`config.mk`:
```
export PLATFORM = asap7
export DESIGN_NAME = alu_operand_stage_flat
export DESIGN_NICKNAME = d
export VERILOG_FILES = /design/src/rtl/alu_operand_stage_if.sv /design/src/rtl/alu_operand_stage.sv /design/src/flat_wrapper.sv
export SDC_FILE = /design/constraint.sdc
export NUM_CORES = 1
export LEC_CHECK = 0
export BUFFER_PORTS_ARGS = -buffer_cell BUFx3_ASAP7_75t_R
export CAP_MARGIN = 20
export CORE_MARGIN = 0.5
export CORE_UTILIZATION = 50
export CORNER = WC
export DETAILED_ROUTE_END_ITERATION = 6
export GPL_ROUTABILITY_DRIVEN = 0
export PLACE_DENSITY = 0.78
export SYNTH_ARGS = -nofsm -noshare
export SYNTH_HDL_FRONTEND = slang
export SYNTH_SLANG_ARGS = --single-unit
export TNS_END_PERCENT = 100
```
`constraint.sdc`:
```
# times in ps, capacitances in fF
create_clock -name clk -period 1160 [get_ports clk]
set_input_delay 232 -clock clk [delete_from_list [all_inputs] [get_ports clk]]
set_output_delay 232 -clock clk [all_outputs]
set_load 1 [all_outputs]
```
`src/rtl/alu_operand_stage_if.sv`:
```
// Handshake, forwarding and operand bus between decode, the operand stage and the ALU.
// The slave view belongs to the operand stage; the master view belongs to its surroundings.
interface alu_operand_stage_if #(
    parameter int WIDTH       = 32,
    parameter int STALL_CNT_W = 16
);
    logic                   in_valid;
    logic                   in_ready;
    logic [4:0]             in_rs1_addr;
    logic [4:0]             in_rs2_addr;
    logic [4:0]             in_rd_addr;
    logic [WIDTH-1:0]       in_rs1_data;
    logic [WIDTH-1:0]       in_rs2_data;
    logic [WIDTH-1:0]       in_imm;
    logic                   in_use_imm;
    logic [2:0]             in_op;
    logic                   flush;
    logic                   ex_wr_en;
    logic [4:0]             ex_rd_addr;
    logic [WIDTH-1:0]       ex_result;
    logic                   wb_wr_en;
    logic [4:0]             wb_rd_addr;
    logic [WIDTH-1:0]       wb_data;
    logic                   out_valid;
    logic                   out_ready;
    logic [WIDTH-1:0]       reg1;
    logic [WIDTH-1:0]       reg2;
    logic [2:0]             op;
    logic [4:0]             out_rd_addr;
    logic [STALL_CNT_W-1:0] stall_cycles;

    modport slave (
        input  in_valid, in_rs1_addr, in_rs2_addr, in_rd_addr, in_rs1_data, in_rs2_data,
               in_imm, in_use_imm, in_op, flush,
               ex_wr_en, ex_rd_addr, ex_result, wb_wr_en, wb_rd_addr, wb_data, out_ready,
        output in_ready, out_valid, reg1, reg2, op, out_rd_addr, stall_cycles
    );

    modport master (
        output in_valid, in_rs1_addr, in_rs2_addr, in_rd_addr, in_rs1_data, in_rs2_data,
               in_imm, in_use_imm, in_op, flush,
               ex_wr_en, ex_rd_addr, ex_result, wb_wr_en, wb_rd_addr, wb_data, out_ready,
        input  in_ready, out_valid, reg1, reg2, op, out_rd_addr, stall_cycles
    );
endinterface

```
`src/rtl/alu_operand_stage.sv`:
```
// Single-entry operand register in front of the ALU: selects forwarded/immediate operands at
// capture, refreshes held operands from writeback while stalled, and counts stall cycles.
module alu_operand_stage #(
    parameter int WIDTH       = 32,
    parameter int STALL_CNT_W = 16
) (
    input logic                clk,
    input logic                reset,
    alu_operand_stage_if.slave bus
);
    logic                   valid_q;
    logic [WIDTH-1:0]       reg1_q;
    logic [WIDTH-1:0]       reg2_q;
    logic [2:0]             op_q;
    logic [4:0]             rd_q;
    logic [4:0]             rs1_q;
    logic [4:0]             rs2_q;
    logic                   use_imm_q;
    logic [STALL_CNT_W-1:0] stall_q;

    logic                   in_ready;
    logic                   capture;
    logic                   hold;
    logic                   snoop1;
    logic                   snoop2;
    logic [WIDTH-1:0]       src1;
    logic [WIDTH-1:0]       src2;

    // Register 0 reads as zero and is never forwarded; ex beats wb because it is younger.
    function automatic logic [WIDTH-1:0] fwd(
        input logic [4:0]       addr,
        input logic [WIDTH-1:0] rf_data,
        input logic             ex_en,
        input logic [4:0]       ex_rd,
        input logic [WIDTH-1:0] ex_res,
        input logic             wb_en,
        input logic [4:0]       wb_rd,
        input logic [WIDTH-1:0] wb_d
    );
        if (addr == 5'd0)
            return '0;
        else if (ex_en && ex_rd == addr)
            return ex_res;
        else if (wb_en && wb_rd == addr)
            return wb_d;
        else
            return rf_data;
    endfunction

    always_comb begin
        src1 = fwd(bus.in_rs1_addr, bus.in_rs1_data, bus.ex_wr_en, bus.ex_rd_addr, bus.ex_result,
                   bus.wb_wr_en, bus.wb_rd_addr, bus.wb_data);
        src2 = fwd(bus.in_rs2_addr, bus.in_rs2_data, bus.ex_wr_en, bus.ex_rd_addr, bus.ex_result,
                   bus.wb_wr_en, bus.wb_rd_addr, bus.wb_data);
        if (bus.in_use_imm)
            src2 = bus.in_imm;
    end

    assign in_ready = (!valid_q || bus.out_ready) && !bus.flush && !reset;
    assign capture  = bus.in_valid && in_ready;
    assign hold     = valid_q && !bus.out_ready;

    // Only writeback is snooped while holding: the ex result of a stalled pipe is not final.
    assign snoop1 = hold && !bus.flush && bus.wb_wr_en && bus.wb_rd_addr != 5'd0
                    && bus.wb_rd_addr == rs1_q;
    assign snoop2 = hold && !bus.flush && bus.wb_wr_en && bus.wb_rd_addr != 5'd0
                    && bus.wb_rd_addr == rs2_q && !use_imm_q;

    always_ff @(posedge clk) begin
        if (reset) begin
            valid_q   <= 1'b0;
            reg1_q    <= '0;
            reg2_q    <= '0;
            op_q      <= '0;
            rd_q      <= '0;
            rs1_q     <= '0;
            rs2_q     <= '0;
            use_imm_q <= 1'b0;
            stall_q   <= '0;
        end else begin
            if (hold && stall_q != '1)
                stall_q <= stall_q + STALL_CNT_W'(1);

            if (bus.flush) begin
                valid_q <= 1'b0;
            end else if (capture) begin
                valid_q   <= 1'b1;
                reg1_q    <= src1;
                reg2_q    <= src2;
                op_q      <= bus.in_op;
                rd_q      <= bus.in_rd_addr;
                rs1_q     <= bus.in_rs1_addr;
                rs2_q     <= bus.in_rs2_addr;
                use_imm_q <= bus.in_use_imm;
            end else begin
                if (valid_q && bus.out_ready)
                    valid_q <= 1'b0;
                if (snoop1)
                    reg1_q <= bus.wb_data;
                if (snoop2)
                    reg2_q <= bus.wb_data;
            end
        end
    end

    assign bus.in_ready     = in_ready;
    assign bus.out_valid    = valid_q;
    assign bus.reg1         = reg1_q;
    assign bus.reg2         = reg2_q;
    assign bus.op           = op_q;
    assign bus.out_rd_addr  = rd_q;
    assign bus.stall_cycles = stall_q;
endmodule
```
`src/flat_wrapper.sv`:
```
// flat-port wrapper written by rule: the top's interface ports become plain ports
module alu_operand_stage_flat 
#(
    parameter int WIDTH       = 32,
    parameter int STALL_CNT_W = 16
)
  (clk, reset, bus_in_valid, bus_in_rs1_addr, bus_in_rs2_addr, bus_in_rd_addr, bus_in_rs1_data, bus_in_rs2_data, bus_in_imm, bus_in_use_imm, bus_in_op, bus_flush, bus_ex_wr_en, bus_ex_rd_addr, bus_ex_result, bus_wb_wr_en, bus_wb_rd_addr, bus_wb_data, bus_out_ready, bus_in_ready, bus_out_valid, bus_reg1, bus_reg2, bus_op, bus_out_rd_addr, bus_stall_cycles);
  alu_operand_stage_if #(.WIDTH(WIDTH), .STALL_CNT_W(STALL_CNT_W)) bus_i ();
  input logic clk;
  input logic reset;
  input wire logic [$bits(bus_i.in_valid)-1:0] bus_in_valid;
  input wire logic [$bits(bus_i.in_rs1_addr)-1:0] bus_in_rs1_addr;
  input wire logic [$bits(bus_i.in_rs2_addr)-1:0] bus_in_rs2_addr;
  input wire logic [$bits(bus_i.in_rd_addr)-1:0] bus_in_rd_addr;
  input wire logic [$bits(bus_i.in_rs1_data)-1:0] bus_in_rs1_data;
  input wire logic [$bits(bus_i.in_rs2_data)-1:0] bus_in_rs2_data;
  input wire logic [$bits(bus_i.in_imm)-1:0] bus_in_imm;
  input wire logic [$bits(bus_i.in_use_imm)-1:0] bus_in_use_imm;
  input wire logic [$bits(bus_i.in_op)-1:0] bus_in_op;
  input wire logic [$bits(bus_i.flush)-1:0] bus_flush;
  input wire logic [$bits(bus_i.ex_wr_en)-1:0] bus_ex_wr_en;
  input wire logic [$bits(bus_i.ex_rd_addr)-1:0] bus_ex_rd_addr;
  input wire logic [$bits(bus_i.ex_result)-1:0] bus_ex_result;
  input wire logic [$bits(bus_i.wb_wr_en)-1:0] bus_wb_wr_en;
  input wire logic [$bits(bus_i.wb_rd_addr)-1:0] bus_wb_rd_addr;
  input wire logic [$bits(bus_i.wb_data)-1:0] bus_wb_data;
  input wire logic [$bits(bus_i.out_ready)-1:0] bus_out_ready;
  output wire logic [$bits(bus_i.in_ready)-1:0] bus_in_ready;
  output wire logic [$bits(bus_i.out_valid)-1:0] bus_out_valid;
  output wire logic [$bits(bus_i.reg1)-1:0] bus_reg1;
  output wire logic [$bits(bus_i.reg2)-1:0] bus_reg2;
  output wire logic [$bits(bus_i.op)-1:0] bus_op;
  output wire logic [$bits(bus_i.out_rd_addr)-1:0] bus_out_rd_addr;
  output wire logic [$bits(bus_i.stall_cycles)-1:0] bus_stall_cycles;
  assign bus_i.in_valid = bus_in_valid;
  assign bus_i.in_rs1_addr = bus_in_rs1_addr;
  assign bus_i.in_rs2_addr = bus_in_rs2_addr;
  assign bus_i.in_rd_addr = bus_in_rd_addr;
  assign bus_i.in_rs1_data = bus_in_rs1_data;
  assign bus_i.in_rs2_data = bus_in_rs2_data;
  assign bus_i.in_imm = bus_in_imm;
  assign bus_i.in_use_imm = bus_in_use_imm;
  assign bus_i.in_op = bus_in_op;
  assign bus_i.flush = bus_flush;
  assign bus_i.ex_wr_en = bus_ex_wr_en;
  assign bus_i.ex_rd_addr = bus_ex_rd_addr;
  assign bus_i.ex_result = bus_ex_result;
  assign bus_i.wb_wr_en = bus_wb_wr_en;
  assign bus_i.wb_rd_addr = bus_wb_rd_addr;
  assign bus_i.wb_data = bus_wb_data;
  assign bus_i.out_ready = bus_out_ready;
  assign bus_in_ready = bus_i.in_ready;
  assign bus_out_valid = bus_i.out_valid;
  assign bus_reg1 = bus_i.reg1;
  assign bus_reg2 = bus_i.reg2;
  assign bus_op = bus_i.op;
  assign bus_out_rd_addr = bus_i.out_rd_addr;
  assign bus_stall_cycles = bus_i.stall_cycles;
  alu_operand_stage #(.WIDTH(WIDTH), .STALL_CNT_W(STALL_CNT_W)) u_core (.clk(clk), .reset(reset), .bus(bus_i));
endmodule
```
Word level (Yosys, flattened, before mapping)
Index checks and enable logic that the tools add are counted.
{"block": "totals", "ff_bits": 100, "inputBits": 196, "out_inout_bits": 90, "wordCells": 63}
{"block": "classes", "add_sub_neg": 1, "n_eq_ne": 7, "n_mux": 13, "n_bitwise": 1, "reduce_logical": 32}
{"op": "32-bit two-way mux", "n": 11}
{"op": "5-bit == test", "n": 6}
{"op": "16-bit by 1-bit adder with 16-bit output, second input constant", "n": 1}
{"op": "1-bit logical AND", "n": 16}
{"op": "16-bit inequality test, second input constant", "n": 1}
{"op": "5-bit zero test", "n": 2}
{"op": "2-bit AND reduction", "n": 3}
{"op": "2-bit nonzero test", "n": 3}
{"op": "1-bit zero test", "n": 5}
{"op": "5-bit nonzero test", "n": 1}
{"op": "1-bit two-way mux", "n": 2}
{"op": "2-bit OR reduction", "n": 1}
{"op": "1-bit logical OR", "n": 1}
{"op": "1-bit NOT", "n": 1}

Longest topological paths before layout
Gate-level depths: netlist of the first run.
{"block": "logic_depth", "ltp_word": 9, "mapped_depth": 9, "depth_no_buf": 5}

Least setup slack after synthesis of the first run
No wires, ideal clock.
{"block": "synth_path", "path_type": "input -> register", "from": "in bus_wb_rd_addr[3]", "to": "reg u_core.reg2_q[6] (netlist: u_core.bus.reg2[6])", "setup_time_ps": 27.6, "arrival_time_ps": 573.4, "required_ps": 1132.4, "slack_ps": 559.0, "stages": 9, "n_path_buf": 4, "cell_sequence": "BUFx4f -> OR5x1 -> AND4x2 -> AO32x1 -> BUFx6f -> BUFx4f -> NAND2x1 -> AO32x1 -> BUFx2"}
{"block": "synth_via", "elab_chain_cells": 7, "elab_cells_between_ends": 14, "classes_between": "2 x eq/ne; 5 x mux; 7 x reduce/logical"}
{"element": "from (decl)", "line": "flat_wrapper.sv:25", "text": "input wire logic [$bits(bus_i.wb_rd_addr)-1:0] bus_wb_rd_addr;"}
{"element": "5-bit == test", "line": "alu_operand_stage.sv:44", "text": "else if (wb_en && wb_rd == addr)"}
{"element": "1-bit logical AND", "line": "alu_operand_stage.sv:44"}
{"element": "32-bit two-way mux", "line": "alu_operand_stage.sv:44"}
{"element": "32-bit two-way mux", "line": "alu_operand_stage.sv:42", "text": "else if (ex_en && ex_rd == addr)"}
{"element": "32-bit two-way mux", "line": "alu_operand_stage.sv:40", "text": "if (addr == 5'd0)"}
{"element": "32-bit two-way mux", "line": "alu_operand_stage.sv:55", "text": "if (bus.in_use_imm)"}
{"element": "32-bit two-way mux", "line": "alu_operand_stage.sv:86", "text": "end else if (capture) begin"}
{"element": "to (signal assigned)", "line": "alu_operand_stage.sv:89", "text": "reg2_q <= src2;"}
{"element": "to (signal assigned)", "line": "alu_operand_stage.sv:101", "text": "reg2_q <= bus.wb_data;"}
{"element": "to (decl)", "line": "alu_operand_stage.sv:13", "text": "logic [WIDTH-1:0] reg2_q;"}
Parallel ways exist; a longest one is shown, timed or not.
A chain may end at the register's enable or synchronous reset.

Worst setup path in the final report of the first run
{"block": "layout_path", "from": "in bus_in_rs1_addr[0]", "to": "reg u_core.reg1_q[17] (netlist: u_core.bus.reg1[17])"}
{"block": "layout_via", "elab_chain_cells": 6, "elab_cells_between_ends": 9, "classes_between": "2 x eq/ne; 4 x mux; 3 x reduce/logical"}
{"element": "from (decl)", "line": "flat_wrapper.sv:12", "text": "input wire logic [$bits(bus_i.in_rs1_addr)-1:0] bus_in_rs1_addr;"}
{"element": "5-bit == test", "line": "alu_operand_stage.sv:44"}
{"element": "1-bit logical AND", "line": "alu_operand_stage.sv:44"}
{"element": "32-bit two-way mux", "line": "alu_operand_stage.sv:44"}
{"element": "32-bit two-way mux", "line": "alu_operand_stage.sv:42"}
{"element": "32-bit two-way mux *", "line": "alu_operand_stage.sv:40"}
{"element": "32-bit two-way mux *", "line": "alu_operand_stage.sv:86"}
{"element": "to (signal assigned)", "line": "alu_operand_stage.sv:88", "text": "reg1_q <= src1;"}
{"element": "to (signal assigned)", "line": "alu_operand_stage.sv:99", "text": "reg1_q <= bus.wb_data;"}
{"element": "to (decl)", "line": "alu_operand_stage.sv:12", "text": "logic [WIDTH-1:0] reg1_q;"}
Every way passes the cells marked *; elsewhere a longest branch is shown, timed or not.

==> flow_results.org, run 1 <==
** Final layout
- Once layout is done, the placed cells without fillers occupy between 100 and 150 sq um.
- Final antenna diode count :: 0
- Non-filler cells in the finished layout :: 1237
- Once layout is complete, the utilization of the core stands at 57.8%.
- Post-synthesis to final-layout area growth :: 14.1%
- The post-route netlist has 56.0% of its cells at a drive strength greater than 1.
- # fillers :: 1306
- The final layout contains 1314 nets.

** Global routing
- Routing usage on M2 :: 30.3%
- Maximum number of pins on one net before global-route repair :: 65
- Number of global-route vias before repair :: 9523
- The global routing stage identified its most utilized layer as M2.
- Global routing M4 resource utilization :: 4.97%
- Total GRT Usage :: roughly 14%
- After global routing the overflow that remains totals 0.
- Global routing used 28.0% of the available M3 tracks.
- The first global-routing pass estimated 4920 um of wire.

** Run status
- Run status :: complete, no violations

** Synthesis
- Top cells by area, synth :: DFFHQNx1_ASAP7_75t_R, OA31x2_ASAP7_75t_R, NAND2x1_ASAP7_75t_R, OA21x2_ASAP7_75t_R, BUFx2_ASAP7_75t_R
- Async set or reset register ratio after synthesis :: 0%
- In the synthesized netlist, the number of instances is 981.
- Sequential share of the synthesized area :: ~24%
- Nets in the synthesized netlist :: ~1200
- The number of different library cells used by synthesis comes to 35.
- Dividing the synthesized area by the synthesized cell count gives 0.123 sq um.
- Top cells by count, synth :: DFFHQNx1_ASAP7_75t_R, INVx1_ASAP7_75t_R, BUFx2_ASAP7_75t_R
- Leading area contributor after synthesis :: DFFHQNx1_ASAP7_75t_R
- For this run, the number of Yosys warnings is 1.
- After synthesis, the largest area contributor takes up 24.1% of total cell area.
- Post-Synthesis Cell Area :: 121 sq um
- The synthesized design contains 100 register bits.
- Flip-flop cell with the highest count after synthesis :: DFFHQNx1_ASAP7_75t_R

** Floorplan
- The total area inside the core boundary comes to 239 sq um.
- Pin placement for this block handled 286 I/O pins.
- Full die area :: 274 sq um
- Die X-Extent :: around 17 um
- Once the floorplan was initialized, standard cells occupied 50.6% of the core.
- The floorplan has 57 rows.
- The die is approximately 17 um tall.

** STA
- Unrepaired setup endpoints after global routing :: no
- Final Cycle Share :: 57.6%
- Highest clock rate :: 1500 MHz
- Max-slew headroom at the worst pin :: 11.6%
- Final hold analysis gives a worst-case slack of 84.9 ps.
- Slack of the critical path :: 491 ps
- For the pin with the worst max-slew slack, the measured transition is 283 ps.
- Post-layout minimum cycle time :: 669 ps
- Setup violations remaining at the end of the flow were counted as 0.
- Final sum of negative setup slack :: 0 ps
- Across the routed clock network, the largest skew measured is about 7 ps.
- The max-slew violation total from the final report was 0.
- The number of hold violations in the final report was 0.

** Place
- Instance count after placement with tap cells included :: 1221
- DP Wirelength :: between 2000 and 2500 um
- Before CTS, the worst setup slack after placement is 398 ps.
- Input and output buffers added on the ports amount to around 290.
- Placement Cell Area :: approximately 140 sq um

** Setup path
- Data arrival at the endpoint of the critical path :: 743 ps
- At the worst endpoint, the required time is 1235 ps.
- The worst setup path is launched from an input pin.
- Worst Setup Path Type :: in -> reg
- Sort of element at the end of the critical path :: flop
- Of all nets on the critical path, the largest fanout is 19.

** Route
- Wires add up to 3250 um.
- ANT nets after route :: 0
- For this run, the detailed router's first-pass iteration total came to 4.
- Dividing the detail-routed via count by the number of cells gives 8.07.
- After detailed routing, the average wire length per cell comes to ~2.6 um.
- Total number of vias :: 9983
- Iteration-0 DRC Markers :: around 180
- # DRC :: 0

** Clock network
- Buffers inserted to repair hold after CTS numbered 0.
- The clock drives 100 sinks.
- Clock transition at path regs :: 45 ps
- Clock tree root driver cell :: BUFx4_ASAP7_75t_R
- TritonCTS built the clock tree.
- The longest clock path from root to sink contains 2 buffers.
- Clock tree synthesis inserted a total of 9 buffers.
- For the worst-skew pair, the clock arrives at the later sink with an insertion delay of 99 ps.
- H-tree levels :: 3
- Post-CTS setup buffers :: 0
- Number of instances resized during post-cts repair :: 0

** Power
- Overall power of the completed layout :: between 0.2 and 0.25 mW
- Pwr/cell area :: 1510 mW/mm^2
- IR analysis of the VDD net gives a maximum drop of 0.511 mV.
- Summed over all cells, the static leakage comes to 1810 nW.

** Flow run
- Max capacitance violation total :: 0

** Min path
- Class of the tightest hold or removal check :: reg -> reg
sequential cells by signal, indices dropped and copies added (netlist names):
register and flops:
u_core.bus.out_valid 1, u_core.use_imm_q 1, u_core.bus.reg2 32, u_core.bus.op 3, u_core.bus.out_rd_addr 5, u_core.rs1_q 5
u_core.rs2_q 5, u_core.bus.stall_cycles 16, u_core.bus.reg1 32
path summary, 6_finish.rpt:
| check | startpoint | end | slack, ps | cells past startpoint |
|---|---|---|---|---|
| worst max-delay path | bus_in_rs1_addr[0] | u_core.bus.reg1[17]$_SDFFE_PP0P_ | 491 | 7 |
| worst min-delay path | u_core.bus.stall_cycles[15]$_SDFFE_PP0P_ | u_core.bus.stall_cycles[15]$_SDFFE_PP0P_ | 85 | 1 |
| worst max register to register | u_core.bus.out_valid$_SDFFE_PP0P_ | u_core.bus.reg2[30]$_SDFFE_PP0P_ | 563 | 6 |
| worst min register to register | u_core.bus.stall_cycles[15]$_SDFFE_PP0P_ | u_core.bus.stall_cycles[15]$_SDFFE_PP0P_ | 85 | 1 |
worst max-delay path, cell delays in order:
cell and delay [ps]:
BUFx3_ASAP7_75t_R 29, XOR2x2_ASAP7_75t_R 41, OR4x1_ASAP7_75t_R 67, NOR2x1_ASAP7_75t_R 117, BUFx2_ASAP7_75t_R 132, OA31x2_ASAP7_75t_R 79
OA211x2_ASAP7_75t_R 38
cell usage in the layout (no fill, tap or decap), drive strengths merged:
cell type,count
DFFHQN,100
OAI22,1
OA21,66
AND5,1
AO21,35
AO32,33
OA31,64
AOI21,3
OA211,57
NAND2,78
OR4,8
AOI22,32
NAND3,1
AOI221,1
XOR2,19
OA222,1
OR5,4
AND2,41
INV,101
AND4,6
OR3,6
NOR3,3
BUF,316
XNOR2,15
OAI21,9
NOR2,6
AND3,38
AO221,33
OR2,45
cells by family (layout without fill, tap and decap cells):
family / after synthesis / count (layout) / share of synthesized area, %
compound gates: 335 / 335 / 37.8
xor+xnor: 34 / 34 / 4.52
buf+inv: 275 / 417 / 15.8
flops: 100 / 100 / 24.1
simple gates: 237 / 237 / 17.7
report_power, final:
part | switching (mW) | leakage, nW | total (mW) | internal [mW]
clock network | 0.0280 | 39.0 | 0.0547 | 0.0267
logic | 0.0278 | 1510 | 0.0650 | 0.0357
registers | 0.00203 | 265 | 0.0879 | 0.0856
total | 0.0578 | 1810 | 0.208 | 0.148
area by class of cell:
cell class	count	area, sq um	share of cell area, %
well taps	114	3.32	2.41
clock buffers	15	2.07	1.50
repair buffers	301	26.2	19.0
inverters	100	4.40	3.19
clock inverters	1	0.0729	0.0529
flip-flops and latches	100	29.2	21.2
multi-input cells	606	72.6	52.6
metal layers:
layer / vias up / routed length [um]
M1: 3662 / -
M2: 5246 / 1090
M3: 847 / 1550
M4: 228 / 423
M5: 0 / 185
M6: 0 / 0
M7: - / 0
(Power assumes the default switching activity.)
==> run 2, diff against run 1 <==
==> constraint.sdc (replaced) <==
# times in ps, capacitances in fF
create_clock -name clk -period 645 [get_ports clk]
set_input_delay 129 -clock clk [delete_from_list [all_inputs] [get_ports clk]]
set_output_delay 129 -clock clk [all_outputs]
set_load 1 [all_outputs]
==> run 2 against run 1 <==
Effect of this change: non-clock buffer count is 3 higher; die area stayed put; clock-buffer cell count is 1 lower; sequential power is 80% higher.
==> flow_results.org, run 2 (synthesis gave the netlist of run 1 again) <==
** Route
- Average detailed-routed wire length per instance :: 2.59 um (-1.2%)
- The routed via count divided by cell count was 8.01 (-0.73%).
- Detailed-routed wire length on M4 :: 412 um (-2.6%)
- Routed wl M3 :: 1550 um (+0.13%)
- Wirelength, routed :: 3210 um (-0.99%)
- The number of nets still failing antenna checks after routing was 0 (unchanged).
- The number of iterations in the first detailed-routing pass is 4 (unchanged).
- Iteration-0 DRC Markers :: 167 (-6.2%)
- Routed M2 length :: 1090 um (+0.28%)
- In this run the top signal layer used is M5.
- The number of remaining DRC errors came to 0 (unchanged).
- The via count is 9934 (-0.49%).

** Global routing
- Number of global-route vias before repair :: 9446 (-0.81%)
- The aggregate global-route resource usage was 13.9% (-0.076 points).
- The global-route wire length before repair is 4900 um (-0.45%).
- Maximum number of pins on one net before global-route repair :: 65 (unchanged)
- The final global-route overflow total was 0 (unchanged).

** Power
- The static leakage was 1830 nW (+1.2%).
- The peak supply drop is 1.37 mV (+170%).
- Pwr/cell area :: 2650 mW/mm^2 (+76%)
- The power after layout is 0.367 mW (+77%).

** Floorplan
- Core Footprint :: 239 sq um (unchanged)
- Placement Rows :: 57 (unchanged)
- Vert. Die Dim :: 16.5 um (unchanged)
- The die footprint was 274 sq um (unchanged).
- The initial cell density of the core is 50.6% (unchanged).
- The I/O pin count came to 286 (unchanged).
- The die boundary width came to 16.5 um (unchanged).

** Setup path
- The worst setup path is launched from a flop.
- The setup path with the least slack is of type reg -> reg.
- The maximum fanout along the worst path was 21 (+2).
- Sort of element at the end of the critical path :: flop
- Data arrival at the endpoint of the critical path :: 589 ps (-154 ps)
- The required time at the worst-slack endpoint came to 721 ps (-514 ps).

** Place
- DP Wirelength :: 2220 um (about the same)
- Number of buffer cells added on primary ports :: 285 (unchanged)

** Clock network
- The source-to-sink clock delay at the later pin of the worst-skew pair was 97 ps (-2 ps).
- The post-cts resize count is 0 (unchanged).
- TritonCTS clock tree :: built
- Clock tree root driver cell :: BUFx4_ASAP7_75t_R
- The number of buffers created by CTS came to 9 (unchanged).
- The clock input transition at the sequential cells of the worst setup and hold paths came to 45 ps (about the same).
- The number of buffers on the longest clock path came to 2 (unchanged).
- Hold-fix buffers at CTS :: 0 (unchanged)
- The H-tree depth came to 3 (unchanged).
- The number of clock sinks seen by CTS was 100 (unchanged).
- Post-CTS setup buffers :: 0 (unchanged)

** Final layout
- Net count reported at finish :: 1317 (+0.23%)
- Most common cell after layout, fill and taps aside :: BUFx3_ASAP7_75t_R
- In the layout the commonest cells are BUFx3_ASAP7_75t_R, DFFHQNx1_ASAP7_75t_R, INVx1_ASAP7_75t_R.
- The antenna cell count was 0 (unchanged).
- Compared with the post-synthesis result, the final layout area differs by 14.6%.
- Share of final-layout standard cells stronger than drive strength 1 :: 56.1% (+0.12 points)

** STA
- The worst path in the final design needs a cycle of 513 ps, including I/O delays and setup.
- Final Hold Viols :: 0 (unchanged)
- The setup total negative slack came to 0 ps (unchanged).
- Number of setup violations in the final report :: 0 (unchanged)
- After layout, the worst path uses 79.6% of the clock period.
- The final clock skew came to 6.27 ps (-0.850 ps).
- Unrepaired setup endpoints after global routing :: no
- The max-slew violation total from the final report came to 0 (unchanged).
- Timing would allow up to 1950 MHz.
- The worst slew margin relative to its limit came to 31.0% (+19 points).
- Measured slew at the worst slew-check pin :: 221 ps (-62.2 ps)

** Flow run
- The max-cap violation count was 0 (unchanged).

** Run status
- Run status :: complete, no violations

** Min path
- The path class of the tightest hold or removal check is in -> reg.
-- run 2: cell count changes in the layout (fill, tap and decap cells not counted) --
cell and delta:
BUFx10_ASAP7_75t_R -1, BUFx2_ASAP7_75t_R -8, BUFx3_ASAP7_75t_R +7, BUFx4f_ASAP7_75t_R -1
BUFx6f_ASAP7_75t_R +5, INVx3_ASAP7_75t_R +1
-- run 2: layer usage --
layer,vias to the layer above,global-route usage (%)
M2,5279,30.2
M3,791,28.2
M7,-,0
M1,3668,-
M6,0,0
M4,196,5.17
M5,0,4.39
-- run 2: path summary, 6_finish.rpt --
| path | start | end | slack (ps) | cells after the start |
|---|---|---|---|---|
| hold / removal | reset | u_core.bus.stall_cycles[15]$_SDFFE_PP0P_ | 51 | 2 |
| hold reg to reg | u_core.bus.stall_cycles[15]$_SDFFE_PP0P_ | u_core.bus.stall_cycles[15]$_SDFFE_PP0P_ | 83 | 1 |
| setup / recovery | u_core.bus.out_valid$_SDFFE_PP0P_ | u_core.bus.reg1[5]$_SDFFE_PP0P_ | 132 | 6 |
| setup reg to reg | u_core.bus.out_valid$_SDFFE_PP0P_ | u_core.bus.reg1[5]$_SDFFE_PP0P_ | 132 | 6 |
-- run 2: worst max-delay path: stages (launching register included) --
cell                  delay (ps)
DFFHQNx1_ASAP7_75t_R         101
OR2x2_ASAP7_75t_R             56
AND4x1_ASAP7_75t_R           107
BUFx3_ASAP7_75t_R             86
OA31x2_ASAP7_75t_R            57
OA31x2_ASAP7_75t_R            40
OA211x2_ASAP7_75t_R           38
-- run 2: cell type report --
type / instances / area [sq um]
Clock buffer: 14 / 1.82
Clock inverter: 2 / 0.146
Fill cell: 1311 / 100
Inverter: 100 / 4.40
Multi-Input combinational cell: 606 / 72.6
Sequential cell: 100 / 29.2
Tap cell: 114 / 3.32
Timing Repair Buffer: 304 / 26.9
-- run 2: where the power goes --
part	total (mW)	switching (mW)	internal (mW)
logic	0.116	0.0500	0.0645
clock network	0.0929	0.0503	0.0426
registers	0.158	0.00365	0.154
total	0.367	0.104	0.261
-- run 2: through the flow --
stage | cell area, sq um | setup WS [ps] | hold slack [ps] | cells | utilization, %
global placement | 136 | 91.1 | 82.2 | 1224 | 57.2
detailed placement | 136 | 87.9 | 82.9 | 1224 | 57.2
floorplan | 121 | 147 | 79.0 | 981 | -
finish | 138 | 132 | 51.1 | 1240 | 58.0
global route | 138 | 116 | 45.5 | 1240 | 58.0
CTS | 138 | 140 | 47.9 | 1240 | 58.0
==> run 3, diff against run 2 <==
==> constraint.sdc (replaced) <==
# times in ps, capacitances in fF
create_clock -name clk -period 520 [get_ports clk]
set_input_delay 104 -clock clk [delete_from_list [all_inputs] [get_ports clk]]
set_output_delay 104 -clock clk [all_outputs]
set_load 1 [all_outputs]
==> run 3 against run 2 <==
Effect of this change: combinational power rose by 24%; wire length decreased by 1.1%; critical path depth decreased by 1; setup slack lost 72 ps; clock skew is 2.4 ps higher; global-route usage decreased by 0.12 points; sequential cell count unchanged; worst hold slack worse by 24 ps; first-iteration DRC count increased by 41%.
==> flow_results.org, run 3 (synthesis gave the netlist of run 1 again) <==
** Run status
- Run status :: complete, no violations

** Final layout
- Net count reported at finish :: 1323 (+0.46%)
- Most common cell after layout, fill and taps aside :: BUFx3_ASAP7_75t_R
- The fraction of layout cells with a size suffix above 1 is 56.3% (+0.19 points).
- Post-synthesis to final-layout area growth :: 16.1%
- The antenna cell count was 0 (unchanged).
- The library cells used most frequently in the layout, excluding fill and tap cells, are BUFx3_ASAP7_75t_R, DFFHQNx1_ASAP7_75t_R, INVx1_ASAP7_75t_R.

** STA
- Unrepaired setup endpoints after global routing :: no
- Max-slew headroom at the worst pin :: 34.6% (+3.6 points)
- The number of endpoints failing setup at the final stage is 0 (unchanged).
- Post-layout minimum cycle time :: 460 ps (-53.0 ps)
- The final critical-path setup slack is 59.6 ps (-72.0 ps).
- Worst clock skew on the final layout :: 8.70 ps (+2.43 ps)
- Highest clock rate :: 2170 MHz (+12%)
- The max-slew violation total from the final report is 0 (unchanged).
- Final Cycle Share :: 88.5% (+8.9 points)
- Measured slew at the worst slew-check pin :: 209 ps (-11.6 ps)
- The setup total negative slack was 0 ps (unchanged).
- The number of hold violations in the final report was 0 (unchanged).

** Global routing
- Wire length of the first global-routing pass :: 4880 um (-0.35%)
- The via count of the first global-routing pass came to 9283 (-1.7%).
- Maximum number of pins on one net before global-route repair :: 67 (+3.1%)
- The final global-route overflow total came to 0 (unchanged).
- Total GRT Usage :: 13.8% (-0.12 points)

** Clock network
- The count of hold buffers inserted by post-cts repair is 0 (unchanged).
- H-tree levels :: 3 (unchanged)
- Clock transition at path regs :: 48 ps (+4 ps)
- Number of instances resized during post-cts repair :: 0 (unchanged)
- The number of clock sinks seen by CTS is 100 (unchanged).
- The setup fix buffers added after clock tree synthesis came to 0 (unchanged).
- The source-to-sink clock delay at the later pin of the worst-skew pair was 99 ps (+2 ps).
- TritonCTS clock tree :: built
- The number of buffers on the longest clock path was 2 (unchanged).
- Total clock buffers created by CTS :: 9 (unchanged)
- The tree is rooted in a BUFx4_ASAP7_75t_R.

** Setup path
- The worst-case register-to-register setup slack is 60 ps (-72 ps).
- Data arrival at the endpoint of the critical path :: 537 ps (-52 ps)
- The cell that appears most often on the critical path is OR3x1_ASAP7_75t_R.
- Sort of element at the start of the critical path :: flop
- Worst Setup Path Type :: reg -> reg
- CP max stage cell :: DFFHQNx1_ASAP7_75t_R
- Worst reg2reg endpoint :: u_core.bus.stall_cycles[11]$_SDFFE_PP0P_
- Cells along the critical path :: OR3x1 > NOR3x1 > AO21x1 > OR3x1 > AND3x1
- The worst setup path is captured at a flop.
- Req. time, crit path :: 597 ps (-124 ps)
- Startpoint of the most critical setup path :: u_core.bus.stall_cycles[6]$_SDFFE_PP0P_
- The number of cells on the worst reg-to-reg path came to 5 (-1).
- Origin of the critical flop-to-flop path :: u_core.bus.stall_cycles[6]$_SDFFE_PP0P_
- Maximum fanout along the worst path :: 13 (-38%)
- The longest individual stage delay on the worst path was 107 ps (about the same).
- Crit path to :: u_core.bus.stall_cycles[11]$_SDFFE_PP0P_

** Min path
- Class of the tightest hold or removal check :: in -> reg

** Place
- The total of buffers placed on input and output ports was 285 (unchanged).
- DP Wirelength :: 2230 um (+0.30%)
- The worst-case setup slack after placement came to 44.7 ps (-43.2 ps).

** Route
- Total number of vias :: 9964 (+0.30%)
- The routed via count divided by cell count was 8.00 (-0.10%).
- The number of iterations in the first detailed-routing pass is 4 (unchanged).
- Detailed-routed wire length on M4 :: 434 um (+5.3%)
- Average detailed-routed wire length per instance :: 2.55 um (-1.5%)
- The number of nets still failing antenna checks after routing came to 0 (unchanged).
- Routed M2 length :: 1070 um (-1.5%)
- The routed length on M3 came to 1510 um (-2.5%).
- The aggregate routed wire length was 3180 um (-1.1%).
- # DRC :: 0 (unchanged)
- The detailed router's first-iteration violation count was 235 (+41%).

** Floorplan
- The die footprint was 274 sq um (unchanged).
- The I/O pin count came to 286 (unchanged).
- The height of the chip is 16.5 um (unchanged).
- The initial cell density of the core was 50.6% (unchanged).
- Placement Rows :: 57 (unchanged)
- The core area is 239 sq um (unchanged).
- The die boundary width came to 16.5 um (unchanged).

** Power
- Pwr/cell area :: 3520 mW/mm^2 (+33%)
- The static leakage was 1890 nW (+3.1%).
- Maximum resistive drop on vdd :: 1.53 mV (+12%)

** Flow run
- The max-cap violation count was 0 (unchanged).
[run 3: area by class of cell]
type | count | area (sq um)
Fill cell | 1251 | 98.3
Multi-Input combinational cell | 606 | 72.6
Sequential cell | 100 | 29.2
Timing Repair Buffer | 310 | 27.9
Inverter | 100 | 4.40
Tap cell | 114 | 3.32
Clock buffer | 14 | 2.74
Clock inverter | 1 | 0.117
[run 3: critical path, delay by kind of cell, from the launching register on]
family          cells  cell delay [ps]
flops               1              107
simple gates        4              224
compound gates      1              105
[run 3: report_power, final]
group	switching, mW	total, mW	internal [mW]
sequential	0.00446	0.196	0.191
clock	0.0653	0.153	0.0874
combinational	0.0621	0.144	0.0807
total	0.132	0.493	0.359
[run 3: worst min path at each step]
stage / slack, ps / to / depth (start not counted) / from
finish: 27 / u_core.bus.stall_cycles[15]$_SDFFE_PP0P_ / 2 / reset
global route: 19 / u_core.bus.stall_cycles[15]$_SDFFE_PP0P_ / 2 / reset
CTS: 23 / u_core.bus.stall_cycles[15]$_SDFFE_PP0P_ / 2 / reset
detailed placement: 85 / u_core.bus.stall_cycles[15]$_SDFFE_PP0P_ / 1 / u_core.bus.stall_cycles[15]$_SDFFE_PP0P_
global placement: 83 / u_core.bus.stall_cycles[15]$_SDFFE_PP0P_ / 1 / u_core.bus.stall_cycles[15]$_SDFFE_PP0P_
floorplan: 79 / u_core.bus.stall_cycles[15]$_SDFFE_PP0P_ / 1 / u_core.bus.stall_cycles[15]$_SDFFE_PP0P_
[run 3: stage by stage]
stage                     instances  power [mW]  cell area [sq um]  utilization, %  hold slack, ps
after floorplan                 981       0.304                121               -            79.0
after global placement         1230       0.346                137            57.6            82.7
after detailed placement       1230       0.347                137            57.6            84.5
after CTS                      1245       0.494                140            58.8            23.1
after global routing           1245       0.505                140            58.8            19.5
final                          1245       0.493                140            58.8            27.2
[run 3: per-layer routing]
| layer | track usage [%] | part of all wire (%) | vias to the layer above |
|---|---|---|---|
| M1 | - | - | 3679 |
| M2 | 30.3 | 34 | 5227 |
| M3 | 27.3 | 48 | 847 |
| M4 | 5.28 | 14 | 209 |
| M5 | 4.81 | 5.0 | 2 |
| M6 | 0 | 0 | 0 |
| M7 | 0 | 0 | - |
